$ cat config.mk
export PLATFORM = ihp-sg13g2
export DESIGN_NAME = bit_scanner
export DESIGN_NICKNAME = d
export VERILOG_FILES = /design/src/rtl/bit_scanner.sv
export SDC_FILE = /design/constraint.sdc
export NUM_CORES = 1
export LEC_CHECK = 0
export ABC_AREA = 1
export BUFFER_PORTS_ARGS = -buffer_cell sg13g2_buf_2
export CAP_MARGIN = 30
export CORE_AREA = 18 18 84 87
export DETAILED_ROUTE_END_ITERATION = 12
export DIE_AREA = 0 0 102 105
export PLACE_DENSITY = 0.79
export SYNTH_ARGS = -nofsm -noshare
export SYNTH_HDL_FRONTEND = slang
export SYNTH_SLANG_ARGS = --single-unit
$ cat constraint.sdc
create_clock -name clk -period 3.93 [get_ports clk]
set_clock_uncertainty 0.2 [all_clocks]
set_input_delay 1.179 -clock clk [delete_from_list [all_inputs] [get_ports clk]]
set_output_delay 1.179 -clock clk [all_outputs]
set_load 0.1 [all_outputs]
$ cat src/rtl/bit_scanner.sv
// ---------------------------------------------------------------------------
// bit_scanner
//
// Accepts a WIDTH-bit word and reports the positions of its set bits one per
// cycle, highest first (MSB_FIRST=1) or lowest first (MSB_FIRST=0). An
// all-zero word produces a single beat flagged out_none.
//
// Optional feature: define BIT_SCANNER_POPCOUNT_EN to add the pop_count
// output, which is captured at acceptance as the number of set bits in the
// accepted word and held until the next acceptance.
//
// Ports
//   clk        in   clock, rising edge
//   rst_n      in   asynchronous active-low reset
//   ena        in   global enable; nothing transfers or changes while low
//   in_valid   in   in_data holds a word to scan
//   in_ready   out  word accepted this cycle when in_valid is also high
//   in_data    in   word to scan
//   out_valid  out  out_idx/out_last/out_none are valid
//   out_ready  in   consumer takes the current beat
//   out_idx    out  position of the reported set bit
//   out_last   out  final beat of the current word
//   out_none   out  accepted word was all zeros
//   busy       out  scan in progress
//   pop_count  out  (BIT_SCANNER_POPCOUNT_EN only) set-bit count of last word
// ---------------------------------------------------------------------------
module bit_scanner #(
    parameter int WIDTH     = 16,
    parameter int IDX_W     = $clog2(WIDTH),
    parameter int MSB_FIRST = 1
) (
    input  logic             clk,
    input  logic             rst_n,
    input  logic             ena,
    input  logic             in_valid,
    output logic             in_ready,
    input  logic [WIDTH-1:0] in_data,
    output logic             out_valid,
    input  logic             out_ready,
    output logic [IDX_W-1:0] out_idx,
    output logic             out_last,
    output logic             out_none,
    output logic             busy
`ifdef BIT_SCANNER_POPCOUNT_EN
    ,
    output logic [IDX_W:0]   pop_count
`endif
);

    typedef enum logic {
        IDLE = 1'b0,
        SCAN = 1'b1
    } state_t;

    state_t           r_state;
    logic [WIDTH-1:0] r_pending;

    logic             w_scan;
    logic             w_empty;
    logic             w_single;
    logic             w_last;
    logic [IDX_W-1:0] w_idx;
    logic [WIDTH-1:0] w_clear_mask;

    // Position of the next bit to report, in the configured scan order.
    // The loop direction makes the last match win, which is the wanted end.
    function automatic logic [IDX_W-1:0] f_find(input logic [WIDTH-1:0] v);
        logic [IDX_W-1:0] idx;
        idx = '0;
        if (MSB_FIRST != 0) begin
            for (int i = 0; i < WIDTH; i++) begin
                if (v[i]) idx = IDX_W'(i);
            end
        end else begin
            for (int i = WIDTH - 1; i >= 0; i--) begin
                if (v[i]) idx = IDX_W'(i);
            end
        end
        return idx;
    endfunction

`ifdef BIT_SCANNER_POPCOUNT_EN
    function automatic logic [IDX_W:0] f_popcount(input logic [WIDTH-1:0] v);
        logic [IDX_W:0] cnt;
        cnt = '0;
        for (int i = 0; i < WIDTH; i++) begin
            cnt = cnt + {{IDX_W{1'b0}}, v[i]};
        end
        return cnt;
    endfunction
`endif

    assign w_scan       = (r_state == SCAN);
    assign w_empty      = (r_pending == '0);
    // Exactly one bit set: nonzero and clearing the lowest set bit leaves 0.
    assign w_single     = !w_empty && ((r_pending & (r_pending - WIDTH'(1))) == '0);
    // In SCAN an empty pending register only happens for an all-zero word,
    // because the beat that clears the final bit also leaves SCAN.
    assign w_last       = w_empty || w_single;
    assign w_idx        = f_find(r_pending);
    assign w_clear_mask = ~({{(WIDTH-1){1'b0}}, 1'b1} << w_idx);

    assign busy      = w_scan;
    assign in_ready  = ena && !w_scan;
    assign out_valid = ena && w_scan;
    assign out_idx   = w_scan ? w_idx : '0;
    assign out_last  = w_scan && w_last;
    assign out_none  = w_scan && w_empty;

    always_ff @(posedge clk or negedge rst_n) begin
        if (!rst_n) begin
            r_state   <= IDLE;
            r_pending <= '0;
`ifdef BIT_SCANNER_POPCOUNT_EN
            pop_count <= '0;
`endif
        end else if (ena) begin
            case (r_state)
                IDLE: begin
                    if (in_valid) begin
                        r_pending <= in_data;
                        r_state   <= SCAN;
`ifdef BIT_SCANNER_POPCOUNT_EN
                        pop_count <= f_popcount(in_data);
`endif
                    end
                end
                SCAN: begin
                    if (out_ready) begin
                        r_pending <= r_pending & w_clear_mask;
                        if (w_last) r_state <= IDLE;
                    end
                end
                default: r_state <= IDLE;
            endcase
        end
    end

endmodule

==> impl_metrics.env, run 1 <==
export IMPL_fanout_violations=0
export IMPL_dp_cells=219
export IMPL_placementRows=18
export IMPL_drc=0
export IMPL_fin_nets=247
export IMPL_fin_cells=227
export IMPL_n_antenna_cell=0
export IMPL_hold_class="flop to flop"
export IMPL_grt_pass1_vias=1328
export IMPL_swShare_pct=32.89
export IMPL_use_metal4_pct=0
export IMPL_synth_fp_nets=206
export IMPL_synth_simple_area_share_pct=33.89
export IMPL_avgViaCountPerCell=5.793
export IMPL_synth_compound_area_share_pct=21.24
export IMPL_clock_path_buffers=2
export IMPL_grt_busiest_layer="Metal2"
export IMPL_clk_pin_slew_ps=50
export IMPL_gp_congestion=0.4744
export IMPL_hpwl_um=3743
export IMPL_tns_ps=0
export IMPL_nWellTaps=0
export IMPL_cts_tree="built"
export IMPL_routed_wirelength_um=4651
export IMPL_use_metal3_pct=10.02
export IMPL_fp_dieW_um=102
export IMPL_status="finished, final reports clean"
export IMPL_io_pins=30
export IMPL_worst_pin_slew_ps=309.8
export IMPL_n_fill_cell=276
export IMPL_port_buffers=29
export IMPL_num_vias=1315
export IMPL_switching_power_uw=166.0
export IMPL_max_cap_viol_count=0
export IMPL_area_growth_pct=15.64
export IMPL_grt_antenna_before_repair=0
export IMPL_synth_xor_area_share_pct=0
export IMPL_synth_area_leaders="dfrbpq_1 36%, a21oi_1 9.9%, nand2_1 7.6%"
export IMPL_ant_nets=0
export IMPL_finalWorstSetupSlack_ps=950.1
export IMPL_synth_top_area_cell="dfrbpq_1"
export IMPL_end_kind="output port"
export IMPL_fin_crit_sh_pct=75.83
export IMPL_place_ws_ps=956.9
export IMPL_synth_top_cell_area_share_pct=36.26
export IMPL_cts_buffers=5
export IMPL_grt_usage_pct=6.576
export IMPL_p_leak_nw=120.9
export IMPL_powerDensity_nw_per_um2=190.0
export IMPL_path_class="primary input to output port"
export IMPL_hold_start="r_pending[13]"
export IMPL_multi_input_area_um2=1266
export IMPL_htreeDepth=2
export IMPL_drt_initial_drc_count=108
export IMPL_ys_ff_latch=17
export IMPL_seq_power_share_pct=55.4
export IMPL_slew_headroom_pct=87.64
export IMPL_pwr_share_clk_pct=13.9
export IMPL_cts_setup_buffers=0
export IMPL_drive_gt1_share_pct=26.43
export IMPL_vdd_ir_drop_max_mv=1.686
export IMPL_synth_comb_area_leader="simple AND/OR/NAND/NOR gates"
export IMPL_seq_area_frac_synth_pct=36.26
export IMPL_intPower_uw=338.5
export IMPL_fp_coreArea_um2=4474
export IMPL_dieHeight_um=105
export IMPL_syn_area_per_cell_um2=12.42
export IMPL_ys_warn_count=1
export IMPL_critPathRequiredTime_ps=2550
export IMPL_holdBufCountCts=0
export IMPL_grt_overflow=0
export IMPL_r2r_start="r_pending[2]"
export IMPL_start_kind="primary input"
export IMPL_finalHoldViolCount=0
export IMPL_cts_resized=0
export IMPL_crit_path_start="ena"
export IMPL_fmax_mhz=335.6
export IMPL_combPwrFrac_pct=30.6
export IMPL_initial_core_util_pct=51.34
export IMPL_grt_pass1_wl_um=7740
export IMPL_drv_slew=0
export IMPL_ctsRootBufferMaster="buf_2"
export IMPL_rsz0062_at_grt="no"
export IMPL_netlist_instances=185
export IMPL_synth_area_um2=2297
export IMPL_cp_max_fo=4
export IMPL_firstDrtPassIters=4
export IMPL_grt_util_metal2_pct=17.42
export IMPL_muxShareOfSynthArea_pct=0
export IMPL_arrival_ps=1600
export IMPL_ys_types=23
export IMPL_avgRoutedWirePerCell_um=20.49
export IMPL_cts_sinks=17
export IMPL_grt_max_degree=9
export IMPL_period_minus_slack_ps=2980
export IMPL_register_area_um2=832.8
export IMPL_insertion_delay_ps=200
export IMPL_die_area_um2=10710
export IMPL_setup_viol=0
layer usage:
layer   routed length [µm]  part of all wire (%)
Metal2                2379                    51
Metal3                2113                    45
Metal4                 158                   3.4
Metal5                   0                     0
cell usage after synthesis:
library cell	instances
a21oi_1	25
nand2_1	24
inv_1	22
dfrbpq_1	17
nor2_1	15
nand2_2	13
nand3_1	13
o21ai_1	10
a22oi_1	9
nand2b_1	5
nand4_1	5
nor2_2	5
buf_1	4
inv_2	4
a221oi_1	3
nand3b_1	3
a21oi_2	2
and2_1	1
buf_2	1
inv_4	1
nor2b_1	1
nor3_1	1
nor3_2	1
critical path, stage by stage:
cell and delay (ps):
buf_2 70, nor2b_1 110, buf_2 240
flip-flops by register name, summed over array words and instances (netlist names):
register / flops
busy: 1
r_pending: 16
cells by family (layout without fill, tap and decap cells):
family | after synthesis | count (layout)
and+or+nand+nor | 87 | 87
AOI/OAI and AO/OA | 49 | 49
buffers and inverters | 32 | 74
DFF | 17 | 17
through the flow:
stage	util [%]	hold slack, ps	area (µm²)	power [mW]
floorplan	-	67.15	2297	0.3975
global placement	57.99	86.26	2595	0.4347
detailed placement	57.99	92.43	2595	0.4371
CTS	59.37	103.3	2656	0.5070
global route	59.37	133.5	2656	0.5353
finish	59.37	101.3	2656	0.5046
cell usage in the layout (no fill, tap or decap):
cell / instances
buf_2: 34
inv_1: 25
a21oi_1: 25
nand2_1: 24
dfrbpq_1: 17
nor2_1: 15
nand3_1: 13
nand2_2: 13
o21ai_1: 10
buf_1: 10
a22oi_1: 9
nor2_2: 5
nand4_1: 5
nand2b_1: 5
inv_2: 4
nand3b_1: 3
a221oi_1: 3
a21oi_2: 2
inv_4: 1
nor2b_1: 1
nor3_2: 1
nor3_1: 1
and2_1: 1
worst paths after layout:
check                                 to  slack [ps]  depth (start not counted)
setup / recovery                in_ready         950                          3
hold / removal             r_pending[13]         100                          2
setup reg to reg            r_pending[2]        2420                         17
hold reg to reg            r_pending[13]         100                          2
max in group asynchronous   r_pending[8]        2290                          2
min in group asynchronous           busy         950                          1
area by class of cell:
class / count / area share (%)
Clock buffer: 5 / 1.708
Clock inverter: 3 / 0.6148
Timing Repair Buffer: 39 / 12.64
Sequential cell: 17 / 31.35
Inverter: 27 / 6.011
Multi-Input combinational cell: 136 / 47.68
power groups by stage:
stage	registers, mW	logic (mW)	clock network [mW]
finish	0.280	0.155	0.0703
CTS	0.280	0.155	0.0727
global placement	0.283	0.152	0
floorplan	0.277	0.121	0
global route	0.283	0.172	0.0808
detailed placement	0.283	0.154	0
Power figures use the tool's default switching activity.
==> run 2, diff against run 1 <==
==> config.mk (replaced) <==
export PLATFORM = ihp-sg13g2
export DESIGN_NAME = bit_scanner
export DESIGN_NICKNAME = d
export VERILOG_FILES = /design/src/rtl/bit_scanner.sv
export SDC_FILE = /design/constraint.sdc
export NUM_CORES = 1
export LEC_CHECK = 0
export ABC_AREA = 0
export BUFFER_PORTS_ARGS = -buffer_cell sg13g2_buf_2
export CAP_MARGIN = 30
export CORE_AREA = 18 18 83 86
export DETAILED_ROUTE_END_ITERATION = 12
export DIE_AREA = 0 0 101 104
export PLACE_DENSITY = 0.78
export SYNTH_ARGS = -nofsm -noshare
export SYNTH_HDL_FRONTEND = slang
export SYNTH_SLANG_ARGS = --single-unit
==> constraint.sdc (replaced) <==
create_clock -name clk -period 3 [get_ports clk]
set_clock_uncertainty 0.2 [all_clocks]
set_input_delay 0.9 -clock clk [delete_from_list [all_inputs] [get_ports clk]]
set_output_delay 0.9 -clock clk [all_outputs]
set_load 0.1 [all_outputs]
==> run 2 against run 1 <==
  * Final area fell by 4.3%
  * First-iteration DRC count fell by 12%
  * Critical path depth rose by 3
  * Global-route usage rose by 0.45 points
  * Flip-flop and latch count did not move
  * Critical endpoint is now out_last
  * Synthesized area fell by 4.6%
  * Setup slack got worse by 520 ps
  * Largest cell class unchanged
  * Cell count fell by 11%
==> impl_metrics.env, run 2 <==
export IMPL_finalWorstSetupSlack_ps=428.4
export IMPL_period_minus_slack_ps=2572
export IMPL_setup_viol=0
export IMPL_layout_common_cells="34 x buf_2, 23 x o21ai_1, 22 x nand2_1, 17 x dfrbpq_1, 15 x a22oi_1"
export IMPL_cts_sinks=17
export IMPL_htreeDepth=2
export IMPL_holdBufCountCts=0
export IMPL_cts_buffers=5
export IMPL_fp_coreArea_um2=4133
export IMPL_max_cap_viol_count=0
export IMPL_synth_top_cell_area_share_pct=38.01
export IMPL_hold_path_depth=2
export IMPL_fmax_mhz=388.9
export IMPL_area_growth_pct=15.98
export IMPL_drv_slew=0
export IMPL_grt_overflow=0
export IMPL_whs_endpoint="r_pending[0]"
export IMPL_nWellTaps=0
export IMPL_vdd_ir_drop_max_mv=5.781
export IMPL_dieHeight_um=104
export IMPL_synth_top_area_cell="dfrbpq_1"
export IMPL_tns_ps=0
export IMPL_worst_pin_slew_ps=327.4
export IMPL_crit_path_frequent_cell="a21oi_1"
export IMPL_grt_max_degree=9
export IMPL_synth_top_cells_by_count="23 x o21ai_1, 22 x nand2_1, 17 x dfrbpq_1"
export IMPL_final_common_cell="buf_2"
export IMPL_synth_area_um2=2192
export IMPL_cts_setup_buffers=0
export IMPL_powerDensity_nw_per_um2=575.1
export IMPL_synth_fp_nets=183
export IMPL_largest_register_ffs=16
export IMPL_die_area_um2=10500
export IMPL_placementRows=17
export IMPL_p_leak_nw=109.7
export IMPL_hold_class="flop to flop"
export IMPL_synth_area_leaders="dfrbpq_1 38%, o21ai_1 9.5%, a22oi_1 7.4%"
export IMPL_path_class="flop to output port"
export IMPL_clock_path_buffers=2
export IMPL_cts_tree="built"
export IMPL_crit_path_top_delay_cell="buf_2"
export IMPL_gp_congestion=0.5083
export IMPL_netlist_instances=162
export IMPL_ctsRootBufferMaster="buf_2"
export IMPL_cts_resized=0
export IMPL_drc=0
export IMPL_drt_initial_drc_count=95
export IMPL_reg2regPathDepth=6
export IMPL_port_buffers=29
export IMPL_fin_crit_sh_pct=85.72
export IMPL_rsz0062_at_grt="no"
export IMPL_fanout_violations=0
export IMPL_grt_pass1_vias=1335
export IMPL_ys_types=25
export IMPL_crit_family="simple AND/OR/NAND/NOR gates"
export IMPL_num_vias=1282
export IMPL_grt_usage_pct=7.022
export IMPL_synth_main_ff_cell="dfrbpq_1"
export IMPL_ys_ff_latch=17
export IMPL_grt_antenna_before_repair=0
export IMPL_r2r_start="r_pending[15]"
export IMPL_top_register="r_pending"
export IMPL_hpwl_um=3798
export IMPL_place_ws_ps=578.5
export IMPL_firstDrtPassIters=4
export IMPL_status="finished, final reports clean"
export IMPL_arrival_ps=1470
export IMPL_io_pins=30
export IMPL_ant_nets=0
export IMPL_end_kind="output port"
export IMPL_regToRegSetupSlack_ps=1430
export IMPL_drive_gt1_share_pct=19.80
export IMPL_fin_cells=202
export IMPL_critPathRequiredTime_ps=1900
export IMPL_timing_rr_end="r_pending[1]"
export IMPL_grt_pass1_wl_um=8114
export IMPL_cp_num_buf_inv=1
export IMPL_slew_headroom_pct=86.94
export IMPL_synth_most_common_cell="o21ai_1"
export IMPL_avgViaCountPerCell=6.347
export IMPL_routed_wirelength_um=4863
export IMPL_seq_area_frac_synth_pct=38.01
export IMPL_hold_start="r_pending[0]"
export IMPL_initial_core_util_pct=53.03
export IMPL_cp_max_fo=7
export IMPL_start_kind="flop"
export IMPL_ys_warn_count=1
export IMPL_clk_pin_slew_ps=70
export IMPL_fin_nets=222
export IMPL_dp_cells=194
export IMPL_insertion_delay_ps=200
export IMPL_cpPeakStageDelay_ps=270
export IMPL_fp_dieW_um=101
export IMPL_n_antenna_cell=0
export IMPL_crit_chain="nor2_1, nand2_1, a21oi_1, a21oi_1, nor4_2, buf_2"
export IMPL_syn_area_per_cell_um2=13.53
export IMPL_finalHoldViolCount=0
export IMPL_avgRoutedWirePerCell_um=24.07
## run 2: cell types whose count changed after synthesis, moves of 7 or more
cell and change:
nand3_1 -9, o21ai_1 +13, nand2_2 -13, or2_1 +7, a21oi_1 -16, inv_1 -14
## run 2: worst register-to-register path: stages (launching register included)
cell      delay [ps]
dfrbpq_1         240
or2_1            170
nor2_2           130
nand3_1          280
or2_1            250
nor2_1           100
a22oi_1           90
## run 2: worst max-delay path by stage
stage	cells after the start	start	to	slack (ps)
2_1_floorplan	4	busy	out_last	260
3_3_place_gp	3	ena	in_ready	600
3_5_place_dp	3	ena	in_ready	580
4_1_cts	6	r_pending[11]	out_last	430
5_1_grt	6	r_pending[11]	out_last	260
6_report	6	r_pending[11]	out_last	430
## run 2: cell type report
cell class	count	area [µm²]
fillers	234	1591
multi-input cells	132	1283
repair buffers	37	321.1
clock buffers	5	45.36
clock inverters	3	16.33
flip-flops and latches	17	832.8
inverters	8	43.55
## run 2: power by group
| group | switching [mW] | internal (mW) |
|---|---|---|
| registers | 0.0931 | 0.433 |
| clock network | 0.0557 | 0.0361 |
| logic | 0.600 | 0.243 |
## run 2: cell families (layout without fill, tap and decap cells)
kind of cell | after synthesis | in the layout | share of synthesized area (%)
and+or+nand+nor | 75 | 75 | 31.05
AOI/OAI and AO/OA | 56 | 56 | 26.14
DFF | 17 | 17 | 38.01
buffers and inverters | 13 | 53 | 3.975
muxes | 1 | 1 | 0.8280
## run 2: per-stage QoR
step	util (%)	cell area [µm²]	power [mW]	hold WS, ps
4_1_cts	61.50	2542	1.459	147.2
5_1_grt	61.50	2542	1.555	172.3
3_3_place_gp	60.01	2480	1.350	128.7
6_report	61.50	2542	1.462	149.5
3_5_place_dp	60.01	2480	1.366	128.8
2_1_floorplan	-	2203	1.176	100.9
## run 2: per-layer routing
layer | up-vias | global-route usage (%) | routed length, µm | share of wire (%)
Metal1 | 673 | - | - | -
Metal2 | 570 | 18.15 | 2455 | 50
Metal3 | 39 | 10.77 | 2206 | 45
Metal4 | 0 | 0.3308 | 202 | 4.2
Metal5 | - | 0 | 0 | 0
==> run 3, diff against run 2 <==
==> constraint.sdc (replaced) <==
create_clock -name clk -period 2.41 [get_ports clk]
set_clock_uncertainty 0.2 [all_clocks]
set_input_delay 0.723 -clock clk [delete_from_list [all_inputs] [get_ports clk]]
set_output_delay 0.723 -clock clk [all_outputs]
set_load 0.1 [all_outputs]
==> run 3 against run 2 <==
  * Final area grew 2.6%
  * Sequential power grew 24%
  * Combinational power grew 32%
  * Via count grew 4.4%
  * Global-route usage is essentially flat
  * Worst hold slack lost 4.3 ps
  * Critical path depth grew 1
  * Largest cell class unchanged
  * Setup slack lost 320 ps
  * Clock power grew 29%
  * Register-to-register slack lost 600 ps
==> impl_metrics.env, run 3 (synthesis gave the netlist of run 2 again) <==
export IMPL_metal3_length_um=2158
export IMPL_htreeDepth=2
export IMPL_final_common_cell="buf_2"
export IMPL_max_cap_viol_count=0
export IMPL_grt_pass1_vias=1292
export IMPL_initial_core_util_pct=53.03
export IMPL_cp_num_buf_inv=1
export IMPL_fp_dieW_um=101
export IMPL_grt_usage_pct=7.071
export IMPL_dr_wl_metal4_um=295
export IMPL_insertion_delay_ps=200
export IMPL_p_leak_nw=107.4
export IMPL_io_pins=30
export IMPL_tns_ps=0
export IMPL_fin_nets=224
export IMPL_avgViaCountPerCell=6.559
export IMPL_grt_overflow=0
export IMPL_largest_register_ffs=16
export IMPL_num_vias=1338
export IMPL_timing_rr_end="r_pending[1]"
export IMPL_period_minus_slack_ps=2302
export IMPL_drc=0
export IMPL_cpPeakStageDelay_ps=240
export IMPL_vdd_ir_drop_max_mv=7.073
export IMPL_reg2regPathDepth=6
export IMPL_crit_chain="nand2b_1, a221oi_1, or4_1, a21o_1, a21oi_1, nor2_1, buf_4"
export IMPL_fmax_mhz=434.3
export IMPL_avgRoutedWirePerCell_um=24.82
export IMPL_gp_congestion=0.5252
export IMPL_cts_tree="built"
export IMPL_power_total_mw=1.880
export IMPL_grt_pass1_wl_um=8272
export IMPL_drv_slew=0
export IMPL_status="finished, final reports clean"
export IMPL_nWellTaps=0
export IMPL_dieHeight_um=104
export IMPL_fp_coreArea_um2=4133
export IMPL_port_buffers=29
export IMPL_die_area_um2=10500
export IMPL_crit_family="compound AO/OA/AOI/OAI gates"
export IMPL_drive_gt1_share_pct=20.59
export IMPL_routed_wirelength_um=5064
export IMPL_cts_buffers=5
export IMPL_path_class="flop to output port"
export IMPL_fanout_violations=0
export IMPL_cts_sinks=17
export IMPL_end_kind="output port"
export IMPL_setup_viol=0
export IMPL_holdBufCountCts=0
export IMPL_clk_pin_slew_ps=80
export IMPL_hold_start="r_pending[0]"
export IMPL_hold_class="flop to flop"
export IMPL_powerDensity_nw_per_um2=721.2
export IMPL_n_antenna_cell=0
export IMPL_top_register="r_pending"
export IMPL_ctsRootBufferMaster="buf_2"
export IMPL_finalHoldViolCount=0
export IMPL_r2r_start="r_pending[15]"
export IMPL_crit_path_top_delay_cell="dfrbpq_1"
export IMPL_regToRegSetupSlack_ps=830
export IMPL_arrival_ps=1380
export IMPL_worst_pin_slew_ps=286.0
export IMPL_grt_antenna_before_repair=0
export IMPL_cp_max_fo=5
export IMPL_area_growth_pct=18.96
export IMPL_clock_path_buffers=2
export IMPL_layout_common_cells="32 x buf_2, 23 x o21ai_1, 22 x nand2_1, 16 x dfrbpq_1, 15 x a22oi_1"
export IMPL_critPathRequiredTime_ps=1490
export IMPL_wl_metal2_um=2606
export IMPL_slew_headroom_pct=88.59
export IMPL_fin_crit_sh_pct=95.53
export IMPL_hold_path_depth=2
export IMPL_hpwl_um=4023
export IMPL_placementRows=17
export IMPL_start_kind="flop"
export IMPL_ant_nets=0
export IMPL_firstDrtPassIters=4
export IMPL_whs_endpoint="r_pending[0]"
export IMPL_drt_initial_drc_count=98
export IMPL_grt_max_degree=9
[run 3: cell types whose count changed in the layout (fill, tap and decap cells not counted), sizes merged]
cell,previous run,this run
buf,42,44
[run 3: what timing repair did]
item,in CTS,in global routing
setup endpoints to repair,0,3
resized for setup,0,2
setup buffers,0,2
[run 3: through the flow]
stage	cell area (µm²)	cells	utilization [%]	hold WS [ps]	setup slack (ps)
after floorplan	2205	162	-	100.9	76.36
after global placement	2518	194	60.93	125.7	319.2
after detailed placement	2518	194	60.93	130.9	295.3
after CTS	2580	202	62.42	146.1	68.17
after global routing	2607	204	63.08	199.9	-19.51
final	2607	204	63.08	145.2	107.6
[run 3: area by class of cell]
class                   instances  area [µm²]
clock inverters                 3       16.33
repair buffers                 39       384.7
inverters                       8       43.55
fillers                       227        1526
flip-flops and latches         17       834.6
multi-input cells             132        1283
clock buffers                   5       45.36
[run 3: worst reg2reg max path: stages (launching register included)]
cell	delay, ps
dfrbpq_1	240
or2_1	170
nor2_2	130
nand3_1	280
or2_1	250
nor2_1	110
a22oi_1	90
[run 3: worst max-delay path by stage]
stage / depth (start not counted) / end / start
floorplan: 4 / out_last / busy
CTS: 7 / out_idx[0] / r_pending[5]
global route: 7 / out_last / r_pending[11]
detailed placement: 6 / out_last / r_pending[11]
global placement: 7 / out_idx[0] / r_pending[2]
finish: 7 / out_idx[0] / r_pending[2]
[run 3: routing by layer]
| layer | share of wire [%] | vias to the layer above | GRT usage [%] |
|---|---|---|---|
| Metal5 | 0.079 | - | 0 |
| Metal4 | 5.8 | 2 | 0.1418 |
| Metal3 | 43 | 53 | 10.54 |
| Metal2 | 51 | 607 | 18.90 |
| Metal1 | - | 676 | - |
[run 3: power breakdown]
part	internal, mW	total (mW)	switching (mW)
sequential	0.540	0.653	0.113
clock	0.0452	0.119	0.0735
combinational	0.346	1.11	0.762
total	0.932	1.88	0.949
